==> src/rtl/apb4_wdg_cmd_master.sv <==
// APB4 initiator for key-unlocked peripherals: command port with optional unlock
// prefix write, plus an autonomous periodic keyed feeder for the watchdog.
module apb4_wdg_cmd_master #(
  parameter int unsigned                  ADDR_WIDTH   = 32,
  parameter int unsigned                  DATA_WIDTH   = 32,
  parameter logic [ADDR_WIDTH-1:0]        BASE_ADDR    = '0,
  parameter logic [ADDR_WIDTH-1:0]        KEY_OFFS     = 'h14,
  parameter logic [ADDR_WIDTH-1:0]        FEED_OFFS    = 'h18,
  parameter logic [DATA_WIDTH-1:0]        KEY_VAL      = 32'h5F37_59DF,
  parameter int unsigned                  PERIOD_WIDTH = 24
) (
  input  logic                    clk_i,
  input  logic                    rst_i,
  input  logic                    cmd_valid_i,
  output logic                    cmd_ready_o,
  input  logic                    cmd_write_i,
  input  logic                    cmd_keyed_i,
  input  logic [ADDR_WIDTH-1:0]   cmd_addr_i,
  input  logic [DATA_WIDTH-1:0]   cmd_wdata_i,
  output logic                    rsp_valid_o,
  output logic [DATA_WIDTH-1:0]   rsp_rdata_o,
  output logic                    rsp_err_o,
  input  logic                    feed_en_i,
  input  logic [PERIOD_WIDTH-1:0] feed_period_i,
  output logic                    feed_err_o,
  output logic                    feed_ovr_o,
  output logic [ADDR_WIDTH-1:0]   paddr_o,
  output logic                    psel_o,
  output logic                    penable_o,
  output logic                    pwrite_o,
  output logic [DATA_WIDTH-1:0]   pwdata_o,
  output logic [3:0]              pstrb_o,
  output logic [2:0]              pprot_o,
  input  logic [DATA_WIDTH-1:0]   prdata_i,
  input  logic                    pready_i,
  input  logic                    pslverr_i
);

  typedef enum logic [2:0] {
    S_IDLE, S_KSETUP, S_KACCESS, S_DSETUP, S_DACCESS, S_RESP
  } state_e;

  state_e                  state_q, state_d;
  logic                    write_q, write_d;
  logic                    feed_q, feed_d;
  logic [ADDR_WIDTH-1:0]   addr_q, addr_d;
  logic [DATA_WIDTH-1:0]   wdata_q, wdata_d;
  logic [DATA_WIDTH-1:0]   rdata_q, rdata_d;
  logic                    err_q, err_d;
  logic [PERIOD_WIDTH-1:0] cnt_q, cnt_d;
  logic                    pending_q, pending_d;
  logic                    ovr_q, ovr_d;
  logic                    run, expire, launch_feed;

  always_ff @(posedge clk_i) begin
    if (rst_i) begin
      state_q   <= S_IDLE;
      write_q   <= 1'b0;
      feed_q    <= 1'b0;
      addr_q    <= '0;
      wdata_q   <= '0;
      rdata_q   <= '0;
      err_q     <= 1'b0;
      cnt_q     <= '0;
      pending_q <= 1'b0;
      ovr_q     <= 1'b0;
    end else begin
      state_q   <= state_d;
      write_q   <= write_d;
      feed_q    <= feed_d;
      addr_q    <= addr_d;
      wdata_q   <= wdata_d;
      rdata_q   <= rdata_d;
      err_q     <= err_d;
      cnt_q     <= cnt_d;
      pending_q <= pending_d;
      ovr_q     <= ovr_d;
    end
  end

  always_comb begin
    state_d     = state_q;
    write_d     = write_q;
    feed_d      = feed_q;
    addr_d      = addr_q;
    wdata_d     = wdata_q;
    rdata_d     = rdata_q;
    err_d       = err_q;
    launch_feed = 1'b0;
    unique case (state_q)
      S_IDLE: begin
        if (pending_q) begin
          launch_feed = 1'b1;
          state_d     = S_KSETUP;
          feed_d      = 1'b1;
          write_d     = 1'b1;
          addr_d      = FEED_OFFS;
          wdata_d     = DATA_WIDTH'(1);
          rdata_d     = '0;
          err_d       = 1'b0;
        end else if (cmd_valid_i) begin
          state_d = cmd_keyed_i ? S_KSETUP : S_DSETUP;
          feed_d  = 1'b0;
          write_d = cmd_write_i;
          addr_d  = cmd_addr_i;
          wdata_d = cmd_wdata_i;
          rdata_d = '0;
          err_d   = 1'b0;
        end
      end
      S_KSETUP:  state_d = S_KACCESS;
      S_KACCESS: begin
        if (pready_i) begin
          if (pslverr_i) begin
            err_d   = 1'b1;
            state_d = S_RESP;
          end else begin
            state_d = S_DSETUP;
          end
        end
      end
      S_DSETUP:  state_d = S_DACCESS;
      S_DACCESS: begin
        if (pready_i) begin
          err_d   = pslverr_i;
          if (!write_q) rdata_d = prdata_i;
          state_d = S_RESP;
        end
      end
      S_RESP:    state_d = S_IDLE;
      default:   state_d = S_IDLE;
    endcase
  end

  // Expiry while a feed is still queued flags overrun instead of queuing twice.
  always_comb begin
    run       = feed_en_i && (feed_period_i != '0);
    expire    = run && (cnt_q == feed_period_i - PERIOD_WIDTH'(1));
    cnt_d     = (!run || expire) ? '0 : cnt_q + PERIOD_WIDTH'(1);
    ovr_d     = expire && pending_q;
    pending_d = expire ? 1'b1 : (launch_feed ? 1'b0 : pending_q);
  end

  always_comb begin
    cmd_ready_o = (state_q == S_IDLE) && !pending_q;
    rsp_valid_o = 1'b0;
    rsp_rdata_o = '0;
    rsp_err_o   = 1'b0;
    feed_err_o  = 1'b0;
    feed_ovr_o  = ovr_q;
    paddr_o     = '0;
    psel_o      = 1'b0;
    penable_o   = 1'b0;
    pwrite_o    = 1'b0;
    pwdata_o    = '0;
    pstrb_o     = 4'h0;
    pprot_o     = 3'b000;
    unique case (state_q)
      S_KSETUP, S_KACCESS: begin
        psel_o    = 1'b1;
        penable_o = (state_q == S_KACCESS);
        paddr_o   = BASE_ADDR + KEY_OFFS;
        pwrite_o  = 1'b1;
        pwdata_o  = KEY_VAL;
        pstrb_o   = 4'hF;
      end
      S_DSETUP, S_DACCESS: begin
        psel_o    = 1'b1;
        penable_o = (state_q == S_DACCESS);
        paddr_o   = BASE_ADDR + addr_q;
        pwrite_o  = write_q;
        pwdata_o  = write_q ? wdata_q : '0;
        pstrb_o   = write_q ? 4'hF : 4'h0;
      end
      S_RESP: begin
        rsp_valid_o = !feed_q;
        rsp_rdata_o = feed_q ? '0 : rdata_q;
        rsp_err_o   = !feed_q && err_q;
        feed_err_o  = feed_q && err_q;
      end
      default: ;
    endcase
  end

endmodule

==> config.mk <==
export PLATFORM = asap7
export DESIGN_NAME = apb4_wdg_cmd_master
export DESIGN_NICKNAME = d
export VERILOG_FILES = /design/src/rtl/apb4_wdg_cmd_master.sv
export SDC_FILE = /design/constraint.sdc
export NUM_CORES = 1
export LEC_CHECK = 0
export ABC_AREA = 0
export BUFFER_PORTS_ARGS = -buffer_cell BUFx4_ASAP7_75t_R
export CORE_MARGIN = 1
export CORE_UTILIZATION = 25
export CORNER = WC
export CTS_CLUSTER_SIZE = 8
export DETAILED_ROUTE_END_ITERATION = 6
export GPL_TIMING_DRIVEN = 1
export PLACE_DENSITY = 0.53
export SLEW_MARGIN = 20
export SYNTH_ARGS = -nofsm -noshare
export SYNTH_HDL_FRONTEND = slang
export SYNTH_SLANG_ARGS = --single-unit
==> constraint.sdc <==
# times in ps, capacitances in fF
create_clock -name clk_i -period 650 [get_ports clk_i]
set_clock_uncertainty 20 [all_clocks]
set_input_delay 0 -clock clk_i [delete_from_list [all_inputs] [get_ports clk_i]]
set_output_delay 0 -clock clk_i [all_outputs]
set_load 2 [all_outputs]
==> impl_metrics.py, run 1 <==
metrics = {
    "clocking": {
        "clkSinkCount": 128,
        "cts_setup_buffers": 0,
        "cts_max_path_buffers": 2,
        "clk_pin_slew_worst_paths_ps": 24,
        "numCtsBuffers": 17,
        "clock_latency_ps": 125,
        "h-tree-depth": 4,
        "cts-root-buf": "BUFx4",
        "cts_tree": "built",
    },
    "synthesis": {
        "async_flop_share_pct": 0,
        "synth.yosys.seq_area_share_pct": 36.74,
        "synth_ff_type": "DFFHQNx1",
        "yosys-top-cells-count": "DFFHQNx1, NOR2x1, INVx1",
        "synth.top_cell.area_share_pct": 36.74,
        "yosysMostFrequentCell": "DFFHQNx1",
        "synthCells": 826,
        "synth.area.top_cells": "DFFHQNx1, NOR2x1, AO32x1, AND2x2, AND3x1",
        "avgSynthCellArea_um2": 0.1230,
        "synthesis.area_um2": 101.6,
        "ys.warnings.count": 1,
        "synth_cell_types": 31,
        "synth-seq-cells": 128,
        "yosysTopAreaCell": "DFFHQNx1",
    },
    "sta": {
        "finalHoldViolCount": 0,
        "fin_crit_ps": 606.8,
        "fmax_mhz": 1648,
        "slew_headroom_pct": 26.85,
        "worst_pin_slew_ps": 234.1,
        "tns_ps": 0,
        "report.final.slew_viol_count": 0,
        "setup_viol_count_final": 0,
        "fin_crit_sh_pct": 93.36,
        "rsz0062_at_grt": "false",
    },
    "routing": {
        "drc_errors": 0,
        "via_per_inst": 6.197,
        "wl_mm": 2.920,
        "ant_nets": 0,
        "vias": 9661,
        "dr.pass1.iters": 4,
        "drt_iter0_drc": 184,
        "wl_per_cell_um": 1.873,
    },
    "place": {
        "place_area_um2": 126.5,
        "dp.final_hpwl_mm": 1.894,
        "port_buffers": 235,
        "place_congestion": 0.5292,
    },
    "finish": {
        "layout-drive-gt1-share_pct": 58.40,
        "areaGrowthSynthToFinish_pct": 56.11,
        "fin_util_pct": 39.51,
        "final_cell_area_um2": 158.6,
        "regArea_um2": 37.34,
        "multiInputGateArea_um2": 54.95,
        "diodes": 0,
        "n_fill_cell": 1999,
        "num-nets-final": 1526,
    },
    "critical_path": {
        "crit_chain": "NAND2x1 -> NOR2x1 -> AOI21x1 -> OR2x4 -> BUFx2 -> OAI21x1 -> BUFx4",
        "crit_required_ps": 630,
        "cp-end-kind": "output pin",
        "worstSetupPathType": "reg2out",
        "max_stage_delay_ps": 122,
        "crit_slowest_cell": "DFFHQNx1",
        "arrival_ps": 587,
        "path_max_fanout": 18,
        "start_kind": "flip-flop",
    },
    "pwr": {
        "max-vdd-ir-drop_v": 0.002285,
        "pwr_density_cell_nw_per_um2": 5241,
        "p_total_uw": 831.0,
        "p_leak_uw": 2.340,
    },
    "floorplanning": {
        "die_w_um": 22.16,
        "core_area_um2": 401.4,
        "die_y_um": 22.16,
        "initial_core_util_pct": 25.31,
        "dieArea_um2": 490.9,
        "rows": 74,
        "pin_count": 239,
    },
    "global_route": {
        "grt_pass1_vias": 8578,
        "grt_max_degree": 66,
        "overflow": 0,
        "grtUsageTotal_pct": 6.989,
        "grt_pass1_wl_mm": 4.342,
    },
    "hold_path": {
        "hold_path_class": "in2reg",
    },
    "job": {
        "maxCapViolations": 0,
    },
    "run_status": {
        "status": "completed",
    },
}
==> where the power goes <==
part	switching (uW)	leakage [uW]	internal (uW)
clock network	83.1	0.105	117
logic	179	1.90	207
registers	17.4	0.333	225
==> layout make-up <==
cell class | count | share of cell area, %
Sequential cell | 128 | 23.55
Tie cell | 3 | 0.08275
Timing Repair Buffer | 622 | 33.15
Clock inverter | 9 | 0.5241
Inverter | 90 | 2.501
Multi-Input combinational cell | 536 | 34.65
Clock buffer | 23 | 2.823
Tap cell | 148 | 2.722
==> critical path: cells and delay by family (launching register included) <==
kind / cells / cell delay (ps)
AOI/OAI and AO/OA: 2 / 50
buffers and inverters: 2 / 121
DFF: 1 / 122
and+or+nand+nor: 3 / 164
==> cells by family after synthesis <==
group                  count (synthesis)  share of synthesized area, %
flip-flops                           128                         36.74
AND/OR/NAND/NOR                      340                         30.19
AO/OA/AOI/OAI                        160                         18.20
buffers and inverters                161                         9.143
XOR/XNOR                              36                         5.684
other                                  1                       0.04306
==> what timing repair did <==
item / in CTS / in global routing
endpoints found under the hold margin: 127 / 45
setup endpoints to repair: 9 / 4
resized for setup: 1 / 1
cloned: 0 / 0
hold buffers: 239 / 127
==> state kept, by name, indices dropped and copies added (netlist names) <==
name,flops
wdata_q,32
state_q,3
rdata_q,32
cnt_q,24
feed_ovr_o,1
feed_q,1
addr_q,32
pending_q,1
err_q,1
write_q,1
==> cells in the final DEF, fill, tap and decap left out, drive strengths merged <==
master | Yosys | routed
OR2 | 12 | 12
AND2 | 73 | 73
AND3 | 61 | 61
AO32 | 62 | 62
BUF | 71 | 645
NOR3 | 6 | 6
DFFHQN | 128 | 128
OR3 | 36 | 36
INV | 90 | 99
OR4 | 11 | 11
AO221 | 5 | 5
AO21 | 4 | 4
AOI211 | 2 | 2
XNOR2 | 20 | 20
AOI22 | 1 | 1
NAND2 | 21 | 21
OA21 | 42 | 42
AO222 | 1 | 1
OAI21 | 36 | 36
OR5 | 7 | 7
NOR2 | 110 | 110
OA31 | 2 | 2
AOI21 | 3 | 3
AND5 | 1 | 1
TIELO | 1 | 3
AND4 | 2 | 2
OA211 | 2 | 2
XOR2 | 16 | 16
==> final timing paths <==
path                                              start                       end  slack (ps)  cells after the start
worst min-delay path                          pslverr_i   state_q[2]$_SDFFE_PP0P_           8                      5
worst max-delay path            state_q[0]$_SDFFE_PP0P_              pwdata_o[11]          43                      7
worst min register to register     cnt_q[23]$_SDFF_PP0_      cnt_q[23]$_SDFF_PP0_          88                      2
worst max register to register  state_q[0]$_SDFFE_PP0P_  rdata_q[27]$_SDFFE_PP0P_          66                      9
==> per-layer routing <==
metal / global-route usage (%) / part of all wire (%) / routed length [um] / vias to the layer above
M1: - / - / - / 3925
M2: 15.86 / 39 / 1132 / 5066
M3: 13.09 / 46 / 1352 / 519
M4: 2.842 / 9.7 / 282 / 149
M5: 2.580 / 5.1 / 148 / 2
M6: 0 / 0.10 / 3 / 0
M7: 0 / 0 / 0 / -
==> stage by stage <==
step | instances | hold slack (ps) | setup slack, ps
after floorplan | 828 | 10.55 | 51.91
after global placement | 1161 | 20.34 | 45.98
after detailed placement | 1161 | 20.55 | 43.62
after CTS | 1432 | -77.81 | 18.79
after global routing | 1559 | 0.005065 | 9.346
final | 1559 | 7.507 | 43.19
No activity file was read; power rests on OpenSTA's default activity.
==> inputs of run 2 (changes only) <==
--- a/config.mk
+++ b/config.mk
@@ -7,13 +7,15 @@
 export LEC_CHECK = 0
 export ABC_AREA = 0
 export BUFFER_PORTS_ARGS = -buffer_cell BUFx4_ASAP7_75t_R
+export CELL_PAD_IN_SITES_DETAIL_PLACEMENT = 0
+export CELL_PAD_IN_SITES_GLOBAL_PLACEMENT = 1
 export CORE_MARGIN = 1
 export CORE_UTILIZATION = 25
 export CORNER = WC
 export CTS_CLUSTER_SIZE = 8
 export DETAILED_ROUTE_END_ITERATION = 6
 export GPL_TIMING_DRIVEN = 1
-export PLACE_DENSITY = 0.53
+export PLACE_DENSITY = 0.63
 export SLEW_MARGIN = 20
 export SYNTH_ARGS = -nofsm -noshare
 export SYNTH_HDL_FRONTEND = slang
==> run 2 against run 1 <==
Clock power grew 16%; via count shrank 1.2%; die area is the same; largest cell class unchanged.
==> impl_metrics.py, run 2 (synthesis results as in run 1) <==
metrics = {
    "run_status": {
        "status": "completed",
    },
    "floorplanning": {
        "dieArea_um2": 490.9,
        "pin_count": 239,
        "die_w_um": 22.16,
        "core_area_um2": 401.4,
        "die_y_um": 22.16,
        "rows": 74,
        "initial_core_util_pct": 25.31,
    },
    "hold_path": {
        "hold_path_class": "in2reg",
        "hp-start": "cmd_addr_i[12]",
        "min_path_cells": 6,
        "whs_endpoint": "addr_q[12]$_SDFFE_PP0P_",
    },
    "place": {
        "place_congestion": 0.5347,
        "dp.final_hpwl_mm": 1.914,
        "port_buffers": 235,
        "place_area_um2": 126.3,
        "place_inst": 1159,
    },
    "sta": {
        "fin_crit_ps": 613.3,
        "tns_ps": 0,
        "worst_pin_slew_ps": 231.4,
        "slew_headroom_pct": 27.69,
        "setup_viol_count_final": 0,
        "fmax_mhz": 1631,
        "rsz0062_at_grt": "false",
        "fin_crit_sh_pct": 94.35,
        "finalHoldViolCount": 0,
        "report.final.slew_viol_count": 0,
    },
    "routing": {
        "via_per_inst": 6.083,
        "ant_nets": 0,
        "vias": 9545,
        "dr.pass1.iters": 4,
        "wl_per_cell_um": 1.869,
        "drc_errors": 0,
        "wl_mm": 2.932,
        "drt_iter0_drc": 195,
    },
    "clocking": {
        "cts_max_path_buffers": 2,
        "cts-root-buf": "BUFx4",
        "h-tree-depth": 4,
        "cts_setup_buffers": 0,
        "clkSinkCount": 128,
        "clk_pin_slew_worst_paths_ps": 22,
        "numCtsBuffers": 17,
        "cts_tree": "built",
        "clock_latency_ps": 125,
    },
    "critical_path": {
        "start_kind": "flip-flop",
        "r2r_end": "addr_q[31]$_SDFFE_PP0P_",
        "arrival_ps": 593,
        "r2r-start": "state_q[2]$_SDFFE_PP0P_",
        "reg2regPathDepth": 8,
        "cp-end-kind": "output pin",
        "crit_required_ps": 630,
        "rrSetupSlack_ps": 67,
        "path_max_fanout": 33,
        "worstSetupPathType": "reg2out",
    },
    "finish": {
        "top_regs": "addr_q (32), rdata_q (32), wdata_q (32)",
        "final_cell_count_no_fill": 1569,
        "diodes": 0,
        "areaGrowthSynthToFinish_pct": 57.82,
        "layout-drive-gt1-share_pct": 58.69,
        "num-nets-final": 1536,
        "layout_common_cells": "BUFx2, BUFx4, DFFHQNx1, NOR2x1, INVx1",
        "final_cell_area_um2": 160.3,
        "mostFrequentLayoutCell": "BUFx2",
    },
    "global_route": {
        "grtUsageTotal_pct": 7.019,
        "grt_max_degree": 65,
        "grt_pass1_vias": 8791,
        "overflow": 0,
        "grt_pass1_wl_mm": 4.381,
    },
    "pwr": {
        "pwr-share-clk_pct": 26.8,
        "pwr_density_cell_nw_per_um2": 5395,
        "max-vdd-ir-drop_v": 0.002167,
        "p_switching_uw": 272.5,
        "seq_power_share_pct": 28.1,
        "p_int_uw": 590.0,
        "p_leak_uw": 2.387,
        "swShare_pct": 31.51,
        "combPwrFrac_pct": 45.0,
    },
    "job": {
        "maxCapViolations": 0,
    },
}
-- run 2: worst max-delay path: stages (launching register included) --
cell      delay (ps)
DFFHQNx1         122
NAND2x1           50
NOR2x1            38
AOI21x1           34
BUFx4             96
NOR2x1            47
BUFx4             54
-- run 2: worst max-delay path by stage --
stage	start	to	slack, ps
after floorplan	cnt_q[1]$_SDFF_PP0_	cnt_q[22]$_SDFF_PP0_	52
after global placement	feed_period_i[3]	cnt_q[8]$_SDFF_PP0_	61
after detailed placement	feed_period_i[3]	cnt_q[5]$_SDFF_PP0_	56
after CTS	state_q[0]$_SDFFE_PP0P_	pwdata_o[10]	13
after global routing	state_q[0]$_SDFFE_PP0P_	paddr_o[27]	7
final	state_q[0]$_SDFFE_PP0P_	paddr_o[22]	37
-- run 2: through the flow --
stage / util (%) / worst slack, ps / hold WS, ps / power, uW
final: 39.94 / 36.70 / 9.954 / 864.8
after detailed placement: 31.48 / 56.12 / 19.83 / 572.9
after CTS: 37.42 / 12.95 / -79.74 / 838.6
after floorplan: - / 51.91 / 10.55 / 464.6
after global placement: 31.48 / 61.18 / 19.82 / 573.7
after global routing: 39.94 / 7.048 / -0.3246 / 897.7
-- run 2: per-layer routing --
layer / share of wire (%) / GRT usage [%] / wire length [um]
M2: 39 / 15.75 / 1147
M3: 48 / 13.49 / 1399
M4: 8.8 / 2.754 / 258
M5: 4.3 / 2.439 / 126
M6: 0 / 0 / 0
M7: 0.034 / 0 / 1
-- run 2: power groups by stage --
| stage | combinational, uW | clock [uW] | sequential, uW |
|---|---|---|---|
| 5_1_grt | 409 | 244 | 245 |
| 6_report | 389 | 232 | 243 |
| 3_5_place_dp | 323 | 0 | 249 |
| 3_3_place_gp | 324 | 0 | 249 |
| 2_1_floorplan | 219 | 0 | 246 |
| 4_1_cts | 359 | 237 | 243 |
-- run 2: timing repair --
action	4_1_cts	5_1_grt
gates resized for setup	0	3
hold buffers	240	138
endpoints found under the hold margin	127	68
endpoints found under the setup margin	0	36
-- run 2: final cells by class --
cell class	instances	area [um^2]
fill	2120	241.1
multi-input combinational	536	54.92
timing repair buffer	632	53.26
sequential	128	37.34
clock buffer	30	6.197
tap	148	4.316
inverter	90	3.966
clock inverter	2	0.1750
tie	3	0.1312
